`config.mk`:
```
export PLATFORM = asap7
export DESIGN_NAME = demux_1to2_buffered
export DESIGN_NICKNAME = d
export VERILOG_FILES = /design/src/rtl/demux_pkg.sv /design/src/rtl/demux_fifo.sv /design/src/rtl/demux_1to2_buffered.sv
export SDC_FILE = /design/constraint.sdc
export NUM_CORES = 1
export LEC_CHECK = 0
export BUFFER_PORTS_ARGS = -buffer_cell BUFx2_ASAP7_75t_R
export CAP_MARGIN = 30
export CELL_PAD_IN_SITES_DETAIL_PLACEMENT = 0
export CELL_PAD_IN_SITES_GLOBAL_PLACEMENT = 1
export CORE_UTILIZATION = 35
export CORNER = BC
export DETAILED_ROUTE_END_ITERATION = 6
export PLACE_DENSITY_LB_ADDON = 0.1
export REMOVE_ABC_BUFFERS = 1
export SLEW_MARGIN = 5
export SYNTH_ARGS = -nofsm -noshare
export SYNTH_HDL_FRONTEND = slang
export SYNTH_SLANG_ARGS = --single-unit
```
`constraint.sdc`:
```
# times in ps, capacitances in fF
create_clock -name clk -period 600 [get_ports clk]
set_input_delay 60 -clock clk [delete_from_list [all_inputs] [get_ports clk]]
set_output_delay 60 -clock clk [all_outputs]
set_load 2 [all_outputs]
```
`src/rtl/demux_pkg.sv`:
```
// demux_pkg: shared defaults, select encoding and FIFO occupancy width helper.
`default_nettype none

package demux_pkg;
  localparam int WIDTH_DEF = 16;
  localparam int DEPTH_DEF = 2;
  localparam int CNT_W_DEF = 16;

  localparam logic SEL_OUT1 = 1'b0;
  localparam logic SEL_OUT2 = 1'b1;

  // One extra bit so occupancy can represent DEPTH itself.
  function automatic int occ_width(input int depth);
    return $clog2(depth) + 1;
  endfunction
endpackage

`default_nettype wire

```
`src/rtl/demux_fifo.sv`:
```
// demux_fifo: synchronous FIFO, registered occupancy, head held when drained.
`default_nettype none

module demux_fifo
  import demux_pkg::*;
#(
  parameter int WIDTH = WIDTH_DEF,
  parameter int DEPTH = DEPTH_DEF
) (
  input  logic             clk,
  input  logic             rst_n,
  input  logic             push_i,
  input  logic [WIDTH-1:0] data_i,
  input  logic             pop_i,
  output logic             full_o,
  output logic             empty_o,
  output logic [WIDTH-1:0] head_o
);
  localparam int AW = $clog2(DEPTH);
  localparam int OW = occ_width(DEPTH);

  logic [WIDTH-1:0] mem_q [DEPTH];
  logic [AW-1:0]    wr_ptr_q;
  logic [AW-1:0]    rd_ptr_q;
  logic [OW-1:0]    occ_q;
  logic [OW-1:0]    occ_d;
  logic [WIDTH-1:0] hold_q;
  logic             w_push;
  logic             w_pop;

  assign full_o  = (occ_q == OW'(DEPTH));
  assign empty_o = (occ_q == '0);
  assign w_push  = push_i & ~full_o;
  assign w_pop   = pop_i & ~empty_o;
  // Once drained, keep presenting the word that was popped last.
  assign head_o  = empty_o ? hold_q : mem_q[rd_ptr_q];

  always_comb begin
    occ_d = occ_q;
    if (w_push && !w_pop) occ_d = occ_q + 1'b1;
    else if (!w_push && w_pop) occ_d = occ_q - 1'b1;
  end

  always_ff @(posedge clk) begin
    if (!rst_n) begin
      for (int i = 0; i < DEPTH; i++) mem_q[i] <= '0;
      wr_ptr_q <= '0;
      rd_ptr_q <= '0;
      occ_q    <= '0;
      hold_q   <= '0;
    end else begin
      occ_q <= occ_d;
      if (w_push) begin
        mem_q[wr_ptr_q] <= data_i;
        wr_ptr_q        <= wr_ptr_q + 1'b1;
      end
      if (w_pop) begin
        hold_q   <= mem_q[rd_ptr_q];
        rd_ptr_q <= rd_ptr_q + 1'b1;
      end
    end
  end
endmodule

`default_nettype wire

```
`src/rtl/demux_1to2_buffered.sv`:
```
// demux_1to2_buffered: steers one stream into two independently buffered outputs.
`default_nettype none

module demux_1to2_buffered
  import demux_pkg::*;
#(
  parameter int WIDTH = WIDTH_DEF,
  parameter int DEPTH = DEPTH_DEF,
  parameter int CNT_W = CNT_W_DEF
) (
  input  logic             clk,
  input  logic             rst_n,
  input  logic             in_valid,
  output logic             in_ready,
  input  logic             select,
  input  logic [WIDTH-1:0] in_data,
  output logic             out1_valid,
  input  logic             out1_ready,
  output logic [WIDTH-1:0] out1_data,
  output logic             out2_valid,
  input  logic             out2_ready,
  output logic [WIDTH-1:0] out2_data,
  output logic [CNT_W-1:0] cnt1,
  output logic [CNT_W-1:0] cnt2
);
  logic             full1, full2, empty1, empty2;
  logic             w_acc, w_push1, w_push2;
  logic [CNT_W-1:0] cnt1_q, cnt1_d, cnt2_q, cnt2_d;

  // Ready looks only at registered fullness: a same-cycle pop never frees a slot.
  assign in_ready = rst_n & ((select == SEL_OUT1) ? ~full1 : ~full2);
  assign w_acc    = in_valid & in_ready;
  assign w_push1  = w_acc & (select == SEL_OUT1);
  assign w_push2  = w_acc & (select == SEL_OUT2);

  assign out1_valid = ~empty1;
  assign out2_valid = ~empty2;
  assign cnt1       = cnt1_q;
  assign cnt2       = cnt2_q;

  always_comb begin
    cnt1_d = cnt1_q + CNT_W'(w_push1);
    cnt2_d = cnt2_q + CNT_W'(w_push2);
  end

  always_ff @(posedge clk) begin
    if (!rst_n) begin
      cnt1_q <= '0;
      cnt2_q <= '0;
    end else begin
      cnt1_q <= cnt1_d;
      cnt2_q <= cnt2_d;
    end
  end

  demux_fifo #(.WIDTH(WIDTH), .DEPTH(DEPTH)) u_fifo1 (
    .clk    (clk),
    .rst_n  (rst_n),
    .push_i (w_push1),
    .data_i (in_data),
    .pop_i  (out1_ready),
    .full_o (full1),
    .empty_o(empty1),
    .head_o (out1_data)
  );

  demux_fifo #(.WIDTH(WIDTH), .DEPTH(DEPTH)) u_fifo2 (
    .clk    (clk),
    .rst_n  (rst_n),
    .push_i (w_push2),
    .data_i (in_data),
    .pop_i  (out2_ready),
    .full_o (full2),
    .empty_o(empty2),
    .head_o (out2_data)
  );
endmodule

`default_nettype wire
```
==> results.ini, run 1 <==
[run_status]
outcome = finished, final reports clean

[global_route]
grt_pass1_vias = 6342
grt_max_degree = 97
grtUsageTotal_pct = 7.13
grt_pass1_wl_um = 3170
gr-total-overflow = 0

[clock_tree]
clkTransAtPathRegs_ps = 12
cts.hold.buffers_added = 0
cts_buffer_depth = 2
postCtsSetupBuffers = 0
post_cts_resized = 0
clk_latency_ps = 62
numCtsBuffers = 17
cts_max_level = 4
cts_tree = done
clock_sinks = 138
root_buffer = BUFx4

[setup_path]
r2r_slack_ps = 348
crit_path_end = out1_data[3]
cp_cell_sequence = BUFx12 > NAND2x1 > OA21x2 > AO21x1 > BUFx2
crit_slowest_cell = DFFHQNx1
startpoint_type = flip-flop
end_kind = output port
critical_path.max_fanout = 17
cp.arrival_ps = 247
cp_data_required_time_ps = 540
reg2reg_depth = 6
crit_type = reg -> out
critPathMaxStageDelay_ps = 80
timing.rr.start = u_fifo1.occ_q[0]
worstReg2RegEnd = u_fifo1.hold_q[1]

[place]
pre_cts_ws_ps = 296
io_buffers = 88
dp_cells = 944
globalplace.congestion = 0.523
dp_hpwl_um = 1330
place_area_um2 = 103

[pwr]
p_per_area_mw_per_mm2 = 9210
combPwrFrac_pct = 15.3
p_total_mw = 1.01
p_leak_nw = 74.2
p_switching_mw = 0.244
swShare_pct = 24.2
p_int_mw = 0.766
ir_worst_vdd_mv = 2.23
clkPwrFrac_pct = 45.9
seq_power_share_pct = 38.8

[detailed_routing]
vias = 6855
via_per_inst = 7.03
first_iter_violations = 154
avgRoutedWirePerCell_um = 2.07
dr.pass1.iters = 3
drt-total-wl_um = 2020
wl_m4_um = 131
drc_errors = 0
wl_m2_um = 875
wl_m3_um = 951
ant_nets = 0

[die]
io_pins = 89
core_um2 = 272
rows = 61
dieWidth_um = 18.6
die-area_um2 = 345
start_util_pct = 35.3
die_h_um = 18.6

[synthesis]
synth.avg_cell_area_um2 = 0.123
syn_area_um2 = 96.1
ys_ff_latch = 138
ys_seq_area_share_pct = 41.9
syn_inst = 784
ys_types = 27
yosys_warnings = 1

[sta]
relSlewSlack_pct = 55.3
setup_viol = 0
finClkSkew_ps = 4.44
slew_violations = 0
max_slew.worst_pin.slew_ps = 143
finalWorstSetupSlack_ps = 293
whs_ps = 15.7
hold_viol = 0
fin_tns_setup_ps = 0
fin_crit_ps = 307
rsz0062_at_grt = no
max_freq_mhz = 3250
layout_worst_path_cycle_share_pct = 51.2

[layout]
layout-drive-gt1-share_pct = 28.8
fin_util_pct = 40.4
fillers = 1331
areaGrowthSynthToFinish_pct = 14.3
antenna_cells = 0
fin_nets = 863
fin_area_um2 = 110
fin_cells = 975

[run]
drv_cap = 0

[hold_path]
hold_class = in -> reg

==> registers in the layout, summed over array words and instances, names as in the netlist, named ones only <==
| register | flops |
|---|---|
| u_fifo1.mem_q | 32 |
| u_fifo2.mem_q | 32 |
| cnt1 | 16 |
| cnt2 | 16 |
| u_fifo1.hold_q | 16 |
| u_fifo2.hold_q | 16 |
| u_fifo1.occ_q | 2 |
| u_fifo2.occ_q | 2 |
| u_fifo1.rd_ptr_q | 1 |
| u_fifo1.wr_ptr_q | 1 |
| u_fifo2.rd_ptr_q | 1 |
| u_fifo2.wr_ptr_q | 1 |
==> worst min-delay path by stage <==
stage | startpoint | end | slack [ps] | cells past startpoint
floorplan | cnt2[14] | cnt2[14] | 37 | 1
global placement | cnt2[14] | cnt2[14] | 40 | 1
detailed placement | cnt2[14] | cnt2[14] | 39 | 1
CTS | in_data[8] | u_fifo2.mem_q[0][8] | 13 | 2
global route | in_data[8] | u_fifo2.mem_q[1][8] | 13 | 2
finish | in_data[8] | u_fifo2.mem_q[0][8] | 16 | 2
==> power groups by stage <==
stage	Sequential [mW]	Combinational [mW]	Clock [mW]
after floorplan	0.404	0.112	0
after global placement	0.407	0.151	0
after detailed placement	0.403	0.155	0
after CTS	0.393	0.156	0.468
after global routing	0.393	0.163	0.479
final	0.392	0.155	0.464
==> cell usage after synthesis <==
cell | count | share of area (%)
OR2x2 | 6 | 0.55
OA211x2 | 35 | 4.2
XNOR2x2 | 9 | 1.5
XNOR2x1 | 3 | 0.55
AOI211x1 | 1 | 0.18
AO21x1 | 101 | 9.2
AND4x1 | 1 | 0.11
AOI21x1 | 5 | 0.61
OAI21x1 | 4 | 0.49
AND5x1 | 7 | 0.85
XOR2x2 | 2 | 0.33
AND2x2 | 21 | 1.9
BUFx6f | 3 | 0.46
NAND2x2 | 1 | 0.15
AO21x2 | 5 | 0.53
NOR2x1 | 38 | 3.5
OR5x1 | 9 | 1.1
AO211x2 | 2 | 0.49
BUFx2 | 54 | 4.1
OR3x1 | 15 | 1.4
AO31x2 | 4 | 0.97
OR4x1 | 16 | 1.7
OA21x2 | 35 | 3.7
NAND2x1 | 81 | 7.4
INVx1 | 108 | 4.9
AND3x1 | 80 | 7.3
DFFHQNx1 | 138 | 42
==> layout by cell type (no fill, tap or decap), drive strengths merged <==
| cell type | count |
|---|---|
| AND2 | 21 |
| AND3 | 80 |
| AND4 | 1 |
| AND5 | 7 |
| AO21 | 106 |
| AO211 | 2 |
| AO31 | 4 |
| AOI21 | 5 |
| AOI211 | 1 |
| BUF | 123 |
| DFFHQN | 138 |
| INV | 111 |
| NAND2 | 82 |
| NOR2 | 38 |
| OA21 | 35 |
| OA211 | 35 |
| OAI21 | 4 |
| OR2 | 6 |
| OR3 | 15 |
| OR4 | 16 |
| OR5 | 9 |
| XNOR2 | 12 |
| XOR2 | 2 |
==> cells by family after synthesis <==
kind of cell | synth area share, %
AO/OA/AOI/OAI | 20.4
XOR/XNOR | 2.38
buffers and inverters | 9.47
flip-flops | 41.9
AND/OR/NAND/NOR | 25.8
==> area by class of cell <==
class                      count  area [µm²]  share of cell area (%)
clock inverter                 3       0.262                   0.239
timing repair buffer          95        7.73                    7.04
multi-input combinational    481        46.7                    42.6
clock buffer                  28        6.56                    5.97
inverter                     108        4.72                    4.30
sequential                   138        40.2                    36.6
tap                          122        3.56                    3.24
==> critical path, delay by kind of cell (launching register included) <==
kind | cells | cell delay (ps)
simple gates | 1 | 11
buf+inv | 2 | 58
compound gates | 2 | 32
flops | 1 | 80
==> layer usage <==
metal / share of wire, % / global-route usage (%) / up-vias
M7: 0 / 0 / -
M5: 3.0 / 2.25 / 0
M3: 47 / 13.8 / 311
M2: 43 / 16.9 / 3756
M4: 6.5 / 1.97 / 70
M6: 0 / 0 / 0
M1: - / - / 2718
Note: power is estimated with default switching activity, not from simulation.
==> inputs of run 2 (changes only) <==
- clock period: 600 -> 320 ps (I/O delays scaled with it)
==> run 2 against run 1 <==
Final cell count up 3.2%. Total power up 81%. Flip-flop and latch count unchanged. Largest power group unchanged. First-iteration DRC count up 12%.
==> results.ini, run 2 (synthesized netlist as in run 1, its figures left out) <==
[detailed_routing]
drc_errors = 0  ; unchanged
avgRoutedWirePerCell_um = 1.95  ; was 2.07 µm
dr.pass1.iters = 4  ; was 3
ant_nets = 0  ; unchanged
drt-total-wl_um = 1970  ; was 2020 µm
first_iter_violations = 172  ; was 154
via_per_inst = 6.82  ; was 7.03
vias = 6859  ; was 6,855

[clock_tree]
root_buffer = BUFx4  ; unchanged
cts_buffer_depth = 2  ; unchanged
cts_max_level = 4  ; unchanged
numCtsBuffers = 17  ; unchanged
postCtsSetupBuffers = 0  ; unchanged
post_cts_resized = 0  ; unchanged
clkTransAtPathRegs_ps = 13  ; was 12 ps
clock_sinks = 138  ; unchanged
cts_tree = done  ; unchanged
clk_latency_ps = 63  ; was 62 ps

[sta]
max_freq_mhz = 3630
fin_crit_ps = 275
rsz0062_at_grt = no  ; unchanged
finalWorstSetupSlack_ps = 44.7  ; was 293 ps
max_slew.worst_pin.slew_ps = 180  ; was 143 ps
relSlewSlack_pct = 43.8  ; was 55.3%
slew_violations = 0  ; unchanged
hold_viol = 0  ; unchanged
finClkSkew_ps = 3.81  ; was 4.44 ps
layout_worst_path_cycle_share_pct = 86.0
whs_ps = 1.35  ; was 15.7 ps
setup_viol = 0  ; unchanged

[die]
io_pins = 89  ; unchanged
rows = 61  ; unchanged
dieWidth_um = 18.6  ; unchanged
die-area_um2 = 345  ; unchanged
die_h_um = 18.6  ; unchanged
start_util_pct = 35.3  ; unchanged
core_um2 = 272  ; unchanged

[pwr]
seq_power_share_pct = 40.1  ; was 38.8%
combPwrFrac_pct = 16.0  ; was 15.3%
p_switching_mw = 0.457  ; was 0.244 mW
p_int_mw = 1.37  ; was 0.766 mW
ir_worst_vdd_mv = 4.53  ; was 2.23 mV
swShare_pct = 25.0  ; was 24.2%
clkPwrFrac_pct = 43.9  ; was 45.9%
p_leak_nw = 73.4  ; was 74.2 nW
p_per_area_mw_per_mm2 = 16500  ; was 9210 mW/mm²

[setup_path]
cp.arrival_ps = 243  ; was 247 ps
cp_data_required_time_ps = 288  ; was 540 ps
startpoint_type = flip-flop  ; unchanged
timing.rr.start = u_fifo2.occ_q[1]  ; was u_fifo1.occ_q[0]
critical_path.max_fanout = 18  ; was 17
crit_type = reg -> out  ; unchanged
end_kind = output port  ; unchanged

[layout]
reg_top3 = u_fifo1.mem_q: 32 flops, u_fifo2.mem_q: 32 flops  ; unchanged
fillers = 1400  ; was 1,331
fin_cells = 1006  ; was 975
multi_input_area_um2 = 46.7  ; unchanged
fin_nets = 893  ; was 863
fin_area_um2 = 111  ; was 110 µm²
most-common-layout-cells = 138 x DFFHQNx1, 119 x BUFx2, 108 x INVx1  ; was 138 x DFFHQNx1, 108 x INVx1, 101 x AO21x1
register_area_um2 = 40.2  ; unchanged
areaGrowthSynthToFinish_pct = 15.3  ; was 14.3%
layout-drive-gt1-share_pct = 31.3  ; was 28.8%
antenna_cells = 0  ; unchanged
final_common_cell = DFFHQNx1  ; unchanged

[place]
globalplace.congestion = 0.514  ; was 0.523
dp_cells = 944  ; unchanged
io_buffers = 88  ; unchanged
place_area_um2 = 102  ; was 103 µm²
dp_hpwl_um = 1290  ; was 1330 µm
pre_cts_ws_ps = 93.0  ; was 296 ps

[global_route]
grt_pass1_wl_um = 3120  ; was 3170 µm
grt_max_degree = 138  ; was 97
gr-total-overflow = 0  ; unchanged
grt_pass1_vias = 6492  ; was 6,342
grtUsageTotal_pct = 7.01  ; was 7.13%

[hold_path]
hp-start = in_data[9]  ; was in_data[8]
hold_class = in -> reg  ; unchanged

[run_status]
outcome = finished, final reports clean  ; unchanged

[run]
drv_cap = 0  ; unchanged

==> run 2: power groups by stage <==
stage	Clock [mW]	Sequential [mW]	Combinational, mW
floorplan	0	0.758	0.210
global placement	0	0.752	0.285
detailed placement	0	0.753	0.287
CTS	0.811	0.733	0.295
global route	0.829	0.734	0.309
finish	0.803	0.732	0.292
==> run 2: worst paths after layout <==
check | to | slack [ps] | cells past startpoint
max reg2reg | cnt2[12] | 102 | 5
max | out2_data[1] | 45 | 5
min reg2reg | cnt2[14] | 40 | 1
min | u_fifo2.mem_q[1][9] | 1 | 3
==> run 2: metal layers <==
| layer | part of all wire [%] | wire [µm] | track usage [%] |
|---|---|---|---|
| M3 | 47 | 922 | 13.7 |
| M5 | 2.6 | 51 | 1.89 |
| M2 | 45 | 875 | 16.7 |
| M7 | 0 | 0 | 0 |
| M6 | 0 | 0 | 0 |
| M4 | 5.9 | 116 | 2.08 |
==> run 2: stage by stage <==
stage               power [mW]  utilization, %  TNS, ps
floorplan                0.968               -     -145
global placement          1.04            37.6        0
detailed placement        1.04            37.6        0
CTS                       1.84            40.6        0
global route              1.87            40.7        0
finish                    1.83            40.7        0
==> run 2: what timing repair did <==
action | in CTS | in global routing
hold buffers | 27 | 3
endpoints found under the hold margin | 68 | 5
endpoints found under the setup margin | 0 | 0
==> run 2: area by class of cell <==
cell class	count	share of cell area, %
clock buffers	27	5.32
clock inverters	5	0.355
inverters	108	4.26
multi-input cells	481	42.2
flip-flops and latches	138	36.3
well taps	122	3.21
repair buffers	125	8.37
==> run 2: worst max-delay path, cell delays in order (launching register included) <==
cell and delay (ps):
DFFHQNx1 74, BUFx3 43, NAND2x1 13, OA21x2 18, AO21x1 14, BUFx2 15
==> inputs of run 3 (changes only) <==
- CORE_ASPECT_RATIO: unset -> 0.6
==> run 3 against run 2 <==
Non-clock buffer count decreased by 10. Die area rose by 0.64%. Design area increased by 0.13%. Sequential share of layout area about the same. Clock-buffer cell count grew 4. Register-to-register slack got worse by 3 ps. Final cell count fell by 3.8%. Combinational power is essentially flat. Hold slack better by 2.0 ps. Critical endpoint is now out2_data[4]. Largest cell class unchanged.
==> results.ini, run 3 (synthesized netlist as in run 1, its figures left out) <==
[sta]
finClkSkew_ps = 4.22  ; was 3.81 ps
layout_worst_path_cycle_share_pct = 83.7  ; was 86.0%
rsz0062_at_grt = no  ; unchanged
fin_tns_setup_ps = 0  ; unchanged
hold_viol = 0  ; unchanged
setup_viol = 0  ; unchanged
max_freq_mhz = 3740  ; was 3630 MHz
max_slew.worst_pin.slew_ps = 200  ; was 180 ps
slew_violations = 0  ; unchanged
fin_crit_ps = 268  ; was 275 ps
relSlewSlack_pct = 37.4  ; was 43.8%

[setup_path]
critical_path.max_fanout = 33  ; was 18
cp_num_buf_inv = 2  ; unchanged
startpoint_type = flip-flop  ; unchanged
cp_cell_sequence = NAND2x1 > BUFx3 > NOR2x1 > AO21x1 > BUFx2  ; was BUFx3 > NAND2x1 > OA21x2 > AO21x1 > BUFx2
crit_slowest_cell = DFFHQNx1  ; unchanged
cp_top_family = buffers and inverters  ; was flip-flops
critPathMaxStageDelay_ps = 54  ; was 74 ps
end_kind = output port  ; unchanged
crit_type = reg -> out  ; unchanged
cp_data_required_time_ps = 288  ; about the same
cp.arrival_ps = 236  ; was 243 ps

[detailed_routing]
ant_nets = 0  ; unchanged
first_iter_violations = 102  ; was 172
dr.pass1.iters = 2  ; was 4
drc_errors = 0  ; unchanged
via_per_inst = 7.12  ; was 6.82
drt-total-wl_um = 2020  ; was 1970 µm
avgRoutedWirePerCell_um = 2.09  ; was 1.95 µm
vias = 6890  ; was 6,859

[clock_tree]
cts.hold.buffers_added = 19  ; was 27
root_buffer = BUFx8  ; was BUFx4
cts_max_level = 4  ; unchanged
clk_latency_ps = 59  ; was 63 ps
postCtsSetupBuffers = 0  ; unchanged
cts_tree = done  ; unchanged
cts_buffer_depth = 2  ; unchanged
post_cts_resized = 0  ; unchanged
numCtsBuffers = 17  ; unchanged
clock_sinks = 138  ; unchanged
clkTransAtPathRegs_ps = 10  ; was 13 ps

[layout]
final_common_cell = DFFHQNx1  ; unchanged
layout-drive-gt1-share_pct = 30.5  ; was 31.3%
most-common-layout-cells = 138 x DFFHQNx1, 112 x BUFx2, 108 x INVx1  ; was 138 x DFFHQNx1, 119 x BUFx2, 108 x INVx1
fin_cells = 968  ; was 1,006
fin_nets = 883  ; was 893
fillers = 1339  ; was 1,400
areaGrowthSynthToFinish_pct = 15.5  ; was 15.3%
fin_util_pct = 41.0  ; was 40.7%
antenna_cells = 0  ; unchanged
reg_top3 = u_fifo1.mem_q: 32 flops, u_fifo2.mem_q: 32 flops  ; unchanged

[pwr]
seq_power_share_pct = 36.2  ; was 40.1%
clkPwrFrac_pct = 49.3  ; was 43.9%
swShare_pct = 23.6  ; was 25.0%
p_per_area_mw_per_mm2 = 18300  ; was 16,500 mW/mm²
combPwrFrac_pct = 14.5  ; was 16.0%
p_int_mw = 1.55  ; was 1.37 mW
p_leak_nw = 74.8  ; was 73.4 nW
ir_worst_vdd_mv = 6.82  ; was 4.53 mV
p_switching_mw = 0.479  ; was 0.457 mW

[die]
dieWidth_um = 23.4  ; was 18.6 µm
io_pins = 89  ; unchanged
start_util_pct = 35.5  ; was 35.3%
rows = 47  ; was 61
core_um2 = 271  ; was 272 µm²
die-area_um2 = 347  ; was 345 µm²
die_h_um = 14.8  ; was 18.6 µm

[run]
drv_cap = 0  ; unchanged

[hold_path]
hold_class = in -> reg  ; unchanged

[run_status]
outcome = finished, final reports clean  ; unchanged

[place]
dp_hpwl_um = 1360  ; was 1290 µm
globalplace.congestion = 0.512  ; was 0.514
io_buffers = 88  ; unchanged
dp_cells = 917  ; was 944

[global_route]
gr-total-overflow = 0  ; unchanged
grt_max_degree = 79  ; was 138
grtUsageTotal_pct = 7.04  ; was 7.01%
grt_pass1_wl_um = 3140  ; was 3120 µm
grt_pass1_vias = 6345  ; was 6,492

run 3: cell types whose count changed in the layout (fill, tap and decap cells not counted), moves of 2 or more:
cell     change
BUFx4f       -2
BUFx24       -2
BUFx3        +2
INVx3        -3
BUFx16f     +16
BUFx12       +4
BUFx10      -16
BUFx2        -7
run 3: per-stage QoR:
step | power (mW) | setup WS, ps | cell area [µm²] | hold slack [ps]
CTS | 2.04 | 51.6 | 111 | 0.104
global route | 2.08 | 41.6 | 111 | 0.602
global placement | 1.04 | 95.0 | 102 | 38.6
detailed placement | 1.04 | 92.5 | 102 | 38.4
finish | 2.03 | 52.3 | 111 | 3.40
floorplan | 0.968 | -29.3 | 91.7 | 31.5
run 3: worst register-to-register path: cells and delay by family, from the launching register on:
kind / cells / stage delay [ps]
AO/OA/AOI/OAI: 2 / 44
buffers and inverters: 1 / 17
flip-flops: 1 / 48
AND/OR/NAND/NOR: 2 / 103
run 3: worst paths after layout:
check / from / end / slack, ps / depth (start not counted)
worst min-delay path: in_data[0] / u_fifo1.mem_q[0][0] / 3 / 3
worst max register to register: u_fifo2.occ_q[1] / cnt2[7] / 99 / 5
worst max-delay path: u_fifo2.occ_q[0] / out2_data[4] / 52 / 5
worst min register to register: cnt2[14] / cnt2[14] / 39 / 1
run 3: final cells by class:
class	count	area, µm²	share of cell area (%)
Multi-Input combinational cell	481	46.7	42.1
Sequential cell	138	40.2	36.3
Timing Repair Buffer	115	8.50	7.66
Clock buffer	31	7.95	7.16
Inverter	108	4.72	4.26
Tap cell	94	2.74	2.47
Clock inverter	1	0.0729	0.0657
run 3: power groups by stage:
stage / Combinational (mW) / Sequential [mW] / Clock [mW]
3_5_place_dp: 0.291 / 0.750 / 0
2_1_floorplan: 0.210 / 0.758 / 0
6_report: 0.294 / 0.732 / 0.999
3_3_place_gp: 0.289 / 0.749 / 0
5_1_grt: 0.311 / 0.733 / 1.03
4_1_cts: 0.297 / 0.733 / 1.01
run 3: routing by layer:
metal	GRT usage [%]	routed length, µm	up-vias
M1	-	-	2759
M4	2.72	127	73
M6	0	0	0
M2	17.4	948	3758
M7	0	0	-
M3	12.3	881	300
M5	2.18	62	0
